`src/rtl/bcd_tick_counter.sv`:
```
// -----------------------------------------------------------------------------
// bcd_tick_counter
//
// Two-digit BCD counter (00..99) that feeds the HEX1/HEX0 seven-segment
// decoders. A prescaler divides CLOCK_50 into a count tick. The counter
// supports a synchronous load from switches, an enable/hold input and
// one-cycle pulses that flag each counted step and each wrap.
//
// Optional feature macro: BCD_DOWN_EN
//   defined   : DOWN selects the count direction (1 = down, 00 -> 99 wraps).
//   undefined : the counter counts up only; DOWN is accepted but ignored.
//
// Parameters
//   TICK_DIV  enabled clock cycles per count tick (>= 1)
//
// Ports
//   CLOCK_50  in   sole clock, rising edge
//   RST       in   asynchronous active-high reset
//   EN        in   count enable; prescaler and digits hold while low
//   LOAD      in   synchronous load strobe (wins over a coincident tick)
//   LD_VAL    in   load value, [7:4] tens, [3:0] ones; nibbles > 9 clamp to 9
//   DOWN      in   count direction (only with BCD_DOWN_EN)
//   DIG1      out  tens digit, registered
//   DIG0      out  ones digit, registered
//   TICK      out  high in the cycle a counted value first appears
//   WRAP      out  high in the cycle the wrapped value first appears
// -----------------------------------------------------------------------------
module bcd_tick_counter #(
  parameter int TICK_DIV = 50_000_000
) (
  input  logic       CLOCK_50,
  input  logic       RST,
  input  logic       EN,
  input  logic       LOAD,
  input  logic [7:0] LD_VAL,
  input  logic       DOWN,
  output logic [3:0] DIG1,
  output logic [3:0] DIG0,
  output logic       TICK,
  output logic       WRAP
);

  // A divide-by-1 prescaler still needs a 1-bit register to keep the
  // compare well formed; it simply never leaves 0.
  localparam int            PW   = (TICK_DIV > 1) ? $clog2(TICK_DIV) : 1;
  localparam logic [PW-1:0] PMAX = PW'(TICK_DIV - 1);

  logic [PW-1:0] r_pcnt;
  logic [3:0]    r_dig1;
  logic [3:0]    r_dig0;
  logic          r_tick;
  logic          r_wrap;

  logic          w_tick;
  logic [3:0]    w_ld1;
  logic [3:0]    w_ld0;
  logic [3:0]    w_up1;
  logic [3:0]    w_up0;
  logic          w_up_wrap;
  logic [3:0]    w_nxt1;
  logic [3:0]    w_nxt0;
  logic          w_nxt_wrap;

  assign w_tick = EN && (r_pcnt == PMAX);

  // Load clamp: any non-BCD nibble saturates at 9.
  assign w_ld1 = (LD_VAL[7:4] > 4'd9) ? 4'd9 : LD_VAL[7:4];
  assign w_ld0 = (LD_VAL[3:0] > 4'd9) ? 4'd9 : LD_VAL[3:0];

  // Per-nibble BCD increment.
  always_comb begin
    w_up1     = r_dig1;
    w_up0     = r_dig0 + 4'd1;
    w_up_wrap = 1'b0;
    if (r_dig0 >= 4'd9) begin
      w_up0 = 4'd0;
      if (r_dig1 >= 4'd9) begin
        w_up1     = 4'd0;
        w_up_wrap = 1'b1;
      end else begin
        w_up1 = r_dig1 + 4'd1;
      end
    end
  end

`ifdef BCD_DOWN_EN
  logic [3:0] w_dn1;
  logic [3:0] w_dn0;
  logic       w_dn_wrap;

  // Per-nibble BCD decrement.
  always_comb begin
    w_dn1     = r_dig1;
    w_dn0     = r_dig0 - 4'd1;
    w_dn_wrap = 1'b0;
    if (r_dig0 == 4'd0) begin
      w_dn0 = 4'd9;
      if (r_dig1 == 4'd0) begin
        w_dn1     = 4'd9;
        w_dn_wrap = 1'b1;
      end else begin
        w_dn1 = r_dig1 - 4'd1;
      end
    end
  end

  assign w_nxt1     = DOWN ? w_dn1     : w_up1;
  assign w_nxt0     = DOWN ? w_dn0     : w_up0;
  assign w_nxt_wrap = DOWN ? w_dn_wrap : w_up_wrap;
`else
  // Up-only build: the direction input is kept on the port list for
  // board compatibility but has no internal load.
  logic w_unused_down;
  assign w_unused_down = DOWN;

  assign w_nxt1     = w_up1;
  assign w_nxt0     = w_up0;
  assign w_nxt_wrap = w_up_wrap;
`endif

  // Priority: reset > load > tick > hold. TICK/WRAP are registered so they
  // line up with the digit update they describe.
  always_ff @(posedge CLOCK_50 or posedge RST) begin
    if (RST) begin
      r_pcnt <= '0;
      r_dig1 <= 4'd0;
      r_dig0 <= 4'd0;
      r_tick <= 1'b0;
      r_wrap <= 1'b0;
    end else if (LOAD) begin
      r_pcnt <= '0;
      r_dig1 <= w_ld1;
      r_dig0 <= w_ld0;
      r_tick <= 1'b0;
      r_wrap <= 1'b0;
    end else if (w_tick) begin
      r_pcnt <= '0;
      r_dig1 <= w_nxt1;
      r_dig0 <= w_nxt0;
      r_tick <= 1'b1;
      r_wrap <= w_nxt_wrap;
    end else begin
      r_tick <= 1'b0;
      r_wrap <= 1'b0;
      if (EN) begin
        r_pcnt <= r_pcnt + 1'b1;
      end
    end
  end

  assign DIG1 = r_dig1;
  assign DIG0 = r_dig0;
  assign TICK = r_tick;
  assign WRAP = r_wrap;

endmodule

```
`config.mk`:
```
export PLATFORM = ihp-sg13g2
export DESIGN_NAME = bcd_tick_counter
export DESIGN_NICKNAME = d
export VERILOG_FILES = /design/src/rtl/bcd_tick_counter.sv
export SDC_FILE = /design/constraint.sdc
export NUM_CORES = 1
export LEC_CHECK = 0
export ABC_AREA = 1
export BUFFER_PORTS_ARGS = -buffer_cell sg13g2_buf_2
export CORE_MARGIN = 20
export CORE_UTILIZATION = 62
export CTS_CLUSTER_SIZE = 7
export DETAILED_ROUTE_END_ITERATION = 10
export GPL_TIMING_DRIVEN = 1
export PLACE_DENSITY = 0.86
export SKIP_CTS_REPAIR_TIMING = 1
export SLEW_MARGIN = 25
export SYNTH_ARGS = -nofsm -noshare
export SYNTH_HDL_FRONTEND = slang
export SYNTH_SLANG_ARGS = --single-unit
```
`constraint.sdc`:
```
create_clock -name CLOCK_50 -period 1.9 [get_ports CLOCK_50]
set_input_delay 0.285 -clock CLOCK_50 [delete_from_list [all_inputs] [get_ports CLOCK_50]]
set_output_delay 0.285 -clock CLOCK_50 [all_outputs]
set_load 0.1 [all_outputs]
```
`ihp-sg13g2_excerpts/config.mk`:
```
# From ihp-sg13g2/config.mk (excerpt)
# A value set with ?= is a default, which the design's own settings replace.
export DONT_USE_CELLS += \
sg13g2_lgcp_1 \
sg13g2_sighold \
sg13g2_slgcp_1 \
sg13g2_dfrbp_2
export CORE_MARGIN ?= 17.5
export PLACE_DENSITY ?= 0.65
export MIN_ROUTING_LAYER    ?= Metal2
export MAX_ROUTING_LAYER    ?= Metal5
```
`ihp-sg13g2_excerpts/tech.lef`:
```
# From ihp-sg13g2/lef/sg13g2_tech.lef (excerpt)
LAYER Metal2
  TYPE ROUTING ;
  DIRECTION VERTICAL ;
  PITCH 0.48 ;
  WIDTH 0.20 ;
END Metal2
LAYER Metal3
  TYPE ROUTING ;
  DIRECTION HORIZONTAL ;
  PITCH 0.42 ;
  WIDTH 0.20 ;
END Metal3
LAYER Metal4
  TYPE ROUTING ;
  DIRECTION VERTICAL ;
  PITCH 0.48 ;
  WIDTH 0.20 ;
END Metal4
LAYER Metal5
  TYPE ROUTING ;
  DIRECTION HORIZONTAL ;
  PITCH 0.42 ;
  WIDTH 0.20 ;
END Metal5
# From ihp-sg13g2/lef/sg13g2_stdcell.lef (excerpt)
SITE CoreSite
  CLASS CORE ;
  SIZE 0.48 BY 3.78 ;
END CoreSite
```
`ihp-sg13g2_excerpts/setRC.tcl`:
```
# From ihp-sg13g2/setRC.tcl (excerpt)
# kohm/um and pF/um, for estimates until the routed wires are extracted.
set_layer_rc -layer Metal2 -resistance 2.53519E-03 -capacitance 1.69121E-04
set_layer_rc -layer Metal3 -resistance 1.54329E-03 -capacitance 1.82832E-04
set_layer_rc -layer Metal4 -resistance 6.31424E-04 -capacitance 1.66454E-04
set_layer_rc -layer Metal5 -resistance 6.84051E-04 -capacitance 8.57431E-05
set_wire_rc -signal -resistance 2.07259E-03 -capacitance 1.73072E-04
set_wire_rc -clock -resistance 2.48603E-03 -capacitance 1.44812E-04
```
`ihp-sg13g2_excerpts/cells.lib`:
```
/* Excerpt of the cell library that the flow read, with its values unchanged. It holds, for a
   selection of cell families, the type with the most instances after synthesis. Some cells of the
   worst setup path after synthesis are included. Delay tables are given for some arcs of that path,
   cut to the rows and columns near its slews and loads. Where several tables fit an arc's edges,
   the slowest sets its delay; tables that set no delay on this path are left out. Everything else
   is left out. */
/* ihp-sg13g2/lib/sg13g2_stdcell_typ_1p20V_25C.lib */
library (sg13g2_stdcell_typ_1p20V_25C) {
  delay_model : table_lookup;
  capacitive_load_unit (1,pf);
  leakage_power_unit : "1pW";
  time_unit : "1ns";
  voltage_unit : "1V";
  input_threshold_pct_fall : 50;
  input_threshold_pct_rise : 50;
  nom_temperature : 25;
  nom_voltage : 1.2;
  output_threshold_pct_fall : 50;
  output_threshold_pct_rise : 50;
  slew_lower_threshold_pct_fall : 20;
  slew_lower_threshold_pct_rise : 20;
  slew_upper_threshold_pct_fall : 80;
  slew_upper_threshold_pct_rise : 80;
  operating_conditions (sg13g2_stdcell_typ_1p20V_25C) {
    process : 1;
    temperature : 25;
    voltage : 1.2;
  }
  lu_table_template (TIMING_DELAY_7x7ds1) {
    variable_1 : input_net_transition;
    variable_2 : total_output_net_capacitance;
  }
  cell (sg13g2_buf_2) {
    area : 9.072;
    pin (X) {
      direction : "output";
      function : "A";
      timing () {
        related_pin : "A";
        timing_sense : positive_unate;
        timing_type : combinational;
        cell_rise (TIMING_DELAY_7x7ds1) {
          index_1 ("0.0186, 0.0966");
          index_2 ("0.001, 0.0468");
          values ( \
            "0.0560683, 0.126202", \
            "0.0935084, 0.164723" \
          );
        }
      }
    }
    pin (A) {
      direction : "input";
      capacitance : 0.00261926;
      rise_capacitance : 0.002663;
      fall_capacitance : 0.00257552;
    }
  }
  cell (sg13g2_dfrbpq_1) {
    area : 48.9888;
    cell_leakage_power : 510.516;
    pin (Q) {
      direction : "output";
      function : "IQ";
    }
    pin (CLK) {
      direction : "input";
      capacitance : 0.00276968;
      rise_capacitance : 0.00296935;
      fall_capacitance : 0.00253673;
    }
    pin (D) {
      direction : "input";
      capacitance : 0.00141962;
      rise_capacitance : 0.00140953;
      fall_capacitance : 0.00142972;
    }
    pin (RESET_B) {
      direction : "input";
      capacitance : 0.00508666;
      rise_capacitance : 0.00509659;
      fall_capacitance : 0.00507838;
    }
    ff (IQ,IQN) {
      clear : "RESET_B'";
      clocked_on : "CLK";
      next_state : "D";
    }
  }
  cell (sg13g2_inv_1) {
    area : 5.4432;
    cell_leakage_power : 63.0032;
    pin (Y) {
      direction : "output";
      function : "!(A)";
      timing () {
        related_pin : "A";
        timing_sense : negative_unate;
        timing_type : combinational;
        cell_fall (TIMING_DELAY_7x7ds1) {
          index_1 ("0.0186, 0.0966");
          index_2 ("0.001, 0.0234");
          values ( \
            "0.0198838, 0.0721482", \
            "0.0396842, 0.11785" \
          );
        }
      }
    }
    pin (A) {
      direction : "input";
      capacitance : 0.00286745;
      rise_capacitance : 0.0029192;
      fall_capacitance : 0.00281571;
    }
  }
  cell (sg13g2_inv_2) {
    area : 7.2576;
    pin (Y) {
      direction : "output";
      function : "!(A)";
      timing () {
        related_pin : "A";
        timing_sense : negative_unate;
        timing_type : combinational;
        cell_fall (TIMING_DELAY_7x7ds1) {
          index_1 ("0.0186, 0.0966");
          index_2 ("0.001, 0.0468");
          values ( \
            "0.0173028, 0.0716669", \
            "0.0342181, 0.117249" \
          );
        }
      }
    }
    pin (A) {
      direction : "input";
      capacitance : 0.00567488;
      rise_capacitance : 0.0057764;
      fall_capacitance : 0.00557335;
    }
  }
  cell (sg13g2_mux2_1) {
    area : 18.144;
    pin (X) {
      direction : "output";
      function : "(!S*A0)+(S*A1)";
      timing () {
        related_pin : "S";
        timing_sense : negative_unate;
        timing_type : combinational;
        when : "(A0 * !A1)";
        cell_fall (TIMING_DELAY_7x7ds1) {
          index_1 ("0.0966, 0.174, 0.3294");
          index_2 ("0.001, 0.0234");
          values ( \
            "0.171992, 0.237997", \
            "0.193266, 0.259153", \
            "0.223782, 0.289763" \
          );
        }
      }
    }
    pin (A0) {
      direction : "input";
      capacitance : 0.00278055;
      rise_capacitance : 0.00282301;
      fall_capacitance : 0.00273808;
    }
    pin (A1) {
      direction : "input";
      capacitance : 0.00288461;
      rise_capacitance : 0.0029269;
      fall_capacitance : 0.00284232;
    }
    pin (S) {
      direction : "input";
      capacitance : 0.00505031;
      rise_capacitance : 0.00509659;
      fall_capacitance : 0.00500403;
    }
  }
  cell (sg13g2_nand2_1) {
    area : 7.2576;
    cell_leakage_power : 81.2456;
    pin (Y) {
      direction : "output";
      function : "!(A*B)";
    }
    pin (A) {
      direction : "input";
      capacitance : 0.00288593;
      rise_capacitance : 0.00292764;
      fall_capacitance : 0.00284422;
    }
    pin (B) {
      direction : "input";
      capacitance : 0.00297812;
      rise_capacitance : 0.00309603;
      fall_capacitance : 0.0028602;
    }
  }
  cell (sg13g2_nand2_2) {
    area : 10.8864;
    pin (Y) {
      direction : "output";
      function : "!(A*B)";
      timing () {
        related_pin : "A";
        timing_sense : negative_unate;
        timing_type : combinational;
        cell_rise (TIMING_DELAY_7x7ds1) {
          index_1 ("0.0186, 0.0966, 0.174");
          index_2 ("0.001, 0.0468");
          values ( \
            "0.0204448, 0.0866931", \
            "0.0389719, 0.129352", \
            "0.0479238, 0.162963" \
          );
        }
      }
    }
    pin (A) {
      direction : "input";
      capacitance : 0.00559162;
      rise_capacitance : 0.00568422;
      fall_capacitance : 0.00549903;
    }
    pin (B) {
      direction : "input";
      capacitance : 0.00571313;
      rise_capacitance : 0.00595231;
      fall_capacitance : 0.00547395;
    }
  }
  cell (sg13g2_nor2_1) {
    area : 7.2576;
    cell_leakage_power : 82.9235;
    pin (Y) {
      direction : "output";
      function : "!(A+B)";
      timing () {
        related_pin : "B";
        timing_sense : negative_unate;
        timing_type : combinational;
        cell_rise (TIMING_DELAY_7x7ds1) {
          index_1 ("0.0186, 0.0966");
          index_2 ("0.001, 0.0234");
          values ( \
            "0.0354437, 0.167884", \
            "0.0583183, 0.203188" \
          );
        }
      }
    }
    pin (A) {
      direction : "input";
      capacitance : 0.00304068;
      rise_capacitance : 0.00301218;
      fall_capacitance : 0.00306918;
    }
    pin (B) {
      direction : "input";
      capacitance : 0.00291906;
      rise_capacitance : 0.00299277;
      fall_capacitance : 0.00284534;
    }
  }
}
```
== Word level (Yosys, flattened, before mapping) ==
Cells that the tools add are included.
Cells by class
  $add $sub $neg: 3
  $mul: 0
  divide/modulo/power cells: 0
  order comparisons: 4
  equality and inequality tests: 1
  shift-type cells: 0
  multiplexer cells: 18
  bitwise gates (word level): 0
  reduce and logical (&&, ||, !) cells: 5
Operators with widths (count)
  two-way mux 26 bit: 3
  two-way mux 4 bit: 9
  adder 26 x 1 -> 26 bit (second input constant): 1
  equality test 26 bit (second input constant): 1
  adder 4 x 1 -> 4 bit (second input constant): 2
  greater-or-equal comparator 4 bit (second input constant): 2
  > comparator 4 bit (second input constant): 2
  two-way mux 1 bit: 6
  nonzero test 2 bit: 2
  nonzero test 3 bit: 1
  AND reduction 2 bit: 1
  logical AND 1 bit: 1
Word-level totals
  bits in registers: 36
  latch bits: 0
  RAM bits: 0
  memory bits (read-only): 0
  input port bits: 13
  output and inout port bits: 10
  word-level logic and storage cells: 36
  memories kept: 0

== Logic depth before layout (Yosys ltp) ==
  depth after elaboration: 5
  depth in mapped cells: 12

== Worst setup path before layout ==
Ideal clock, no wire load.
  path kind: input port to flip-flop
  start point: in EN
  end point: reg r_dig1[1] (netlist: DIG1[1])
  data arrival time: 1190 ps
  data required time: 1774 ps
  setup slack: 583 ps
  cell stages on the path: 10
  cells stage by stage: buf_2 inv_1 nor3_1 nand2_1 nor2_1 nand2_1 nand2_2 inv_2 nor2_2 mux2_1
Between the ends
  cells in the longest elaborated chain, start to end: 3
RTL lines
  start: declaration: line 33  | input logic EN,
  logical AND 1 bit: line 64  | assign w_tick = EN && (r_pcnt == PMAX);
  nonzero test 2 bit (no source line)
  AND reduction 2 bit (no source line)
  end signal: assignment: line 132  | r_dig1 <= w_ld1;
  end signal: assignment: line 138  | r_dig1 <= w_nxt1;
  end: declaration: line 49  | logic [3:0] r_dig1;
Every way passes these cells.
A chain may end at the register's enable or synchronous reset.

== Worst setup path in the final report ==
  start point: reg r_pcnt[0]
  end point: reg r_pcnt[23]
Between the ends
  cells in the longest elaborated chain, start to end: 4
  elaborated cells on any way between the ends: 7
  classes of those cells: add/sub: 1; eq/ne: 1; mux: 3; reduce/logical: 2
RTL lines
  start: declaration: line 48  | logic [PW-1:0] r_pcnt;
  start signal: assignment: line 146  | r_pcnt <= r_pcnt + 1'b1;
  adder 26 x 1 -> 26 bit / equality test 26 bit (equally long branches): line 146, 64
  two-way mux 26 bit / logical AND 1 bit (equally long branches): line 145, 64
  two-way mux 26 bit: line 136  | end else if (w_tick) begin
  two-way mux 26 bit: line 130  | end else if (LOAD) begin
Parallel ways exist; a longest one is shown, timed or not. The select of a mux whose other input is x is not followed.

== Cells and area after synthesis, for the excerpt's cell types ==
Instances and area
  dfrbpq_1: count 36, area of all instances 1763.6 µm²
  inv_1: count 36, area of all instances 196.0 µm²
  nand2_1: count 32, area of all instances 232.2 µm²
  nor2_1: count 30, area of all instances 217.7 µm²
  inv_2: count 4, area of all instances 29.0 µm²
  nand2_2: count 3, area of all instances 32.7 µm²
  mux2_1: count 1, area of all instances 18.1 µm²
  buf_2: count 1, area of all instances 9.1 µm²
  types not in the excerpt (16): count 96, area of all instances 948.8 µm²
  total: count 239, area of all instances 3447.2 µm²

== Slew, load and delay along the worst setup path after synthesis ==
Ideal clock, no wire load.
Launch
  path kind: input port to flip-flop
  input arrival: 0.2850 ns
Arc by arc
  buf_2: pins A to X, edges rise to rise, slew at the input 0.0000 ns, fanout 9, load capacitance 0.0271 pF, cell delay 0.0869 ns
  inv_1: pins A to Y, edges rise to fall, slew at the input 0.0652 ns, fanout 3, load capacitance 0.0087 pF, cell delay 0.0550 ns
  nor3_1: pins C to Y, edges fall to rise, slew at the input 0.0413 ns, fanout 1, load capacitance 0.0031 pF, cell delay 0.0812 ns
  nand2_1: pins B to Y, edges rise to fall, slew at the input 0.0818 ns, fanout 1, load capacitance 0.0028 pF, cell delay 0.0635 ns
  nor2_1: pins B to Y, edges fall to rise, slew at the input 0.0469 ns, fanout 1, load capacitance 0.0031 pF, cell delay 0.0566 ns
  nand2_1: pins B to Y, edges rise to fall, slew at the input 0.0498 ns, fanout 3, load capacitance 0.0111 pF, cell delay 0.0890 ns
  nand2_2: pins A to Y, edges fall to rise, slew at the input 0.0886 ns, fanout 9, load capacitance 0.0296 pF, cell delay 0.0919 ns
  inv_2: pins A to Y, edges rise to fall, slew at the input 0.0794 ns, fanout 6, load capacitance 0.0204 pF, cell delay 0.0630 ns
  nor2_2: pins B to Y, edges fall to rise, slew at the input 0.0468 ns, fanout 9, load capacitance 0.0304 pF, cell delay 0.1322 ns
  mux2_1: pins S to X, edges rise to fall, slew at the input 0.1430 ns, fanout 1, load capacitance 0.0014 pF, cell delay 0.1860 ns
At the end point
  data arrival time: 1.1903 ns
  data required time: 1.7737 ns
  setup slack: 0.5835 ns

==> results.toml <==
[synthesis]
synth.avg_cell_area_sq_um = 14.4
synth.area.top_cells = "dfrbpq_1 51%, nand2_1 6.7%, nor2_1 6.3%, inv_1 5.7%, nor3_1 5.0%"
synth_nets = 252
ys_types = 24
ys_seq_area_frac = 0.512
synth_largest_area_cell = "dfrbpq_1"
ys.flop_type = "dfrbpq_1"
synth_top_area_frac = 0.512
syn_area_sq_um = 3450
synth-seq-cells = 36
postSynthCellCount = 239
ys_warn_count = 1

[place]
portBuffers = 21
place_inst = 270
dp_hpwl_microns = 4460
place.gp.congestion = 0.502
placed_area_sq_um = 3710

[global_routing]
grtUsagemetal4 = 0
overflow = 0
use_metal3 = 0.104
antenna_found_initial = 0
grt_pass1_vias = 1655
grt_pass1_wl_microns = 9500
metal2_usage = 0.173
top_usage_layer = "Metal2"
grt_usage = 0.0672
grt_max_degree = 9

[route]
avgViaCountPerCell = 5.92
drt-total-wl_microns = 5710
drtIter0Drc = 101
wl_metal3_microns = 2490
wl_per_cell_microns = 20.2
ant_nets = 0
wl_metal2_microns = 3030
dr.pass1.iters = 4
drc = 0
wl_metal4_microns = 190
vias = 1674

[setup_path]
required_ns = 1.99
crit_buf_inv = 1
crit_fanout = 5
crit_family = "simple AND/OR/NAND/NOR gates"
crit_top_cell = "nand3_1"
cp-start-kind = "flop"
rr_endpoint = "r_pcnt[23]"
cp_slowest_stage_delay_ns = 0.23
crit_slowest_cell = "dfrbpq_1"
r2r_cells = 10
crit_type = "reg2reg"
rr_startpoint = "r_pcnt[0]"
crit_arrival_ns = 1.63
reg2reg_slack_ns = 0.37
cp_cell_sequence = "nand2_2 > nor2_2 > nand3_1 > nor3_2 > nand3_1 > nor2_2 > nand3_1 > inv_2 > a21oi_1 > nor2_1"
crit_path_end_kind = "flop"

[clock_network]
clkLatencyLatePin_ns = 0.22
cts.sinks = 36
cts_tree = "done"
cts_buffer_depth = 2
path_clk_slew_ns = 0.04
root_buffer = "buf_4"
cts_buffers = 9
htreeDepth = 3

[layout]
area_growth_pct = 12.0
stdcell_area_sq_um = 3860
stdcell_count = 283
layout-drive-gt1-share = 0.155
diodes = 0
num-nets-final = 294

[sta]
fin_tns_setup_ns = 0
finalCritPeriodShare = 0.806
rsz0062_at_grt = "no"
hold_viol = 0
fin_skew_ns = 0.00285
fmax_mhz = 653
max_slew_margin = 0.884
maxSlewViolCount = 0
tightest_slew_ns = 0.290
setup_viol = 0
fin_crit_ns = 1.53
fanout_violations = 0

[min_path]
holdPathStages = 3
worstHoldStart = "LD_VAL[2]"
hold_path_end = "DIG0[2]"
hold_path.class = "in2reg"

[run]
maxCapViolations = 0

[floorplanning]
dieArea_sq_um = 13100
die_h_microns = 115
die_w_microns = 115
core_sq_um = 5340
rows = 19
io_pins = 23
floorplan.initialDensity = 0.645
n_tap_cell = 0

[pwr]
ir_drop_v = 0.00550
p_leak_nw = 109
total_power_mw = 1.72
power.density_nw_per_um2 = 446

[run_status]
outcome = "finished, final reports clean"
==> worst register-to-register path, stage delays in order, from the launching register on <==
cell and delay, ns:
dfrbpq_1 0.23, nand2_2 0.07, nor2_2 0.08, nand3_1 0.19
nor3_2 0.17, nand3_1 0.20, nor2_2 0.16, nand3_1 0.14
inv_2 0.05, a21oi_1 0.06, nor2_1 0.06
==> sequential cells by signal (all words and copies together) (netlist names) <==
name / cells
r_pcnt: 26
WRAP: 1
DIG1: 4
DIG0: 4
TICK: 1
==> how the worst max path moves through the flow <==
stage / depth (start not counted) / end / slack (ns) / startpoint
floorplan: 10 / DIG1[1] / 0.58 / EN
global placement: 10 / r_pcnt[22] / 0.43 / r_pcnt[0]
detailed placement: 10 / r_pcnt[23] / 0.40 / r_pcnt[0]
CTS: 10 / r_pcnt[22] / 0.37 / r_pcnt[0]
global route: 10 / r_pcnt[23] / 0.18 / r_pcnt[0]
finish: 10 / r_pcnt[23] / 0.37 / r_pcnt[0]
==> through the flow <==
step            util  hold slack, ns  setup slack (ns)
5_1_grt        0.723           0.254             0.181
4_1_cts        0.723           0.256             0.374
3_3_place_gp   0.694           0.284             0.432
6_report       0.723           0.266             0.369
3_5_place_dp   0.694           0.282             0.395
2_1_floorplan      -           0.263             0.583
==> placed cells by master (no fill, tap or decap), types with 4 or more instances in the layout <==
cell,instances
buf_4,9
nand3b_1,4
inv_1,40
buf_1,13
nor3_1,19
dfrbpq_1,36
nor2_1,30
nand3_1,13
nor2_2,4
o21ai_1,17
buf_2,21
inv_2,4
nand2_1,32
a21oi_1,16
==> Yosys cell counts, types with 4 or more instances <==
| cell type | count |
|---|---|
| nor3_1 | 19 |
| nor2_1 | 30 |
| nor2_2 | 4 |
| inv_1 | 36 |
| inv_2 | 4 |
| nand2_1 | 32 |
| nand3b_1 | 4 |
| a21oi_1 | 16 |
| dfrbpq_1 | 36 |
| o21ai_1 | 17 |
| nand3_1 | 13 |
==> cells by family (layout without fill, tap and decap cells) <==
family,Yosys count,in the layout,share of synthesized area
mux,1,1,0.00526
compound gates,39,39,0.107
flops,36,36,0.512
simple gates,119,119,0.299
buf+inv,43,87,0.0721
xor+xnor,1,1,0.00421
==> metal layers <==
metal | part of all wire | vias to the layer above
Metal5 | 0 | -
Metal4 | 0.033 | 0
Metal3 | 0.44 | 36
Metal2 | 0.53 | 742
Metal1 | - | 896
==> layout make-up <==
type	instances	area [sq um]
sequential	36	1760
fill	263	1480
multi-input combinational	160	1440
timing repair buffer	34	285
inverter	40	225
clock buffer	9	131
clock inverter	4	21.8
==> power by group <==
group | total, mW | switching, mW | internal (mW)
Sequential | 1.09 | 0.0215 | 1.07
Combinational | 0.277 | 0.211 | 0.0658
Clock | 0.349 | 0.169 | 0.180
Total | 1.72 | 0.402 | 1.32
(Power assumes the default switching activity.)
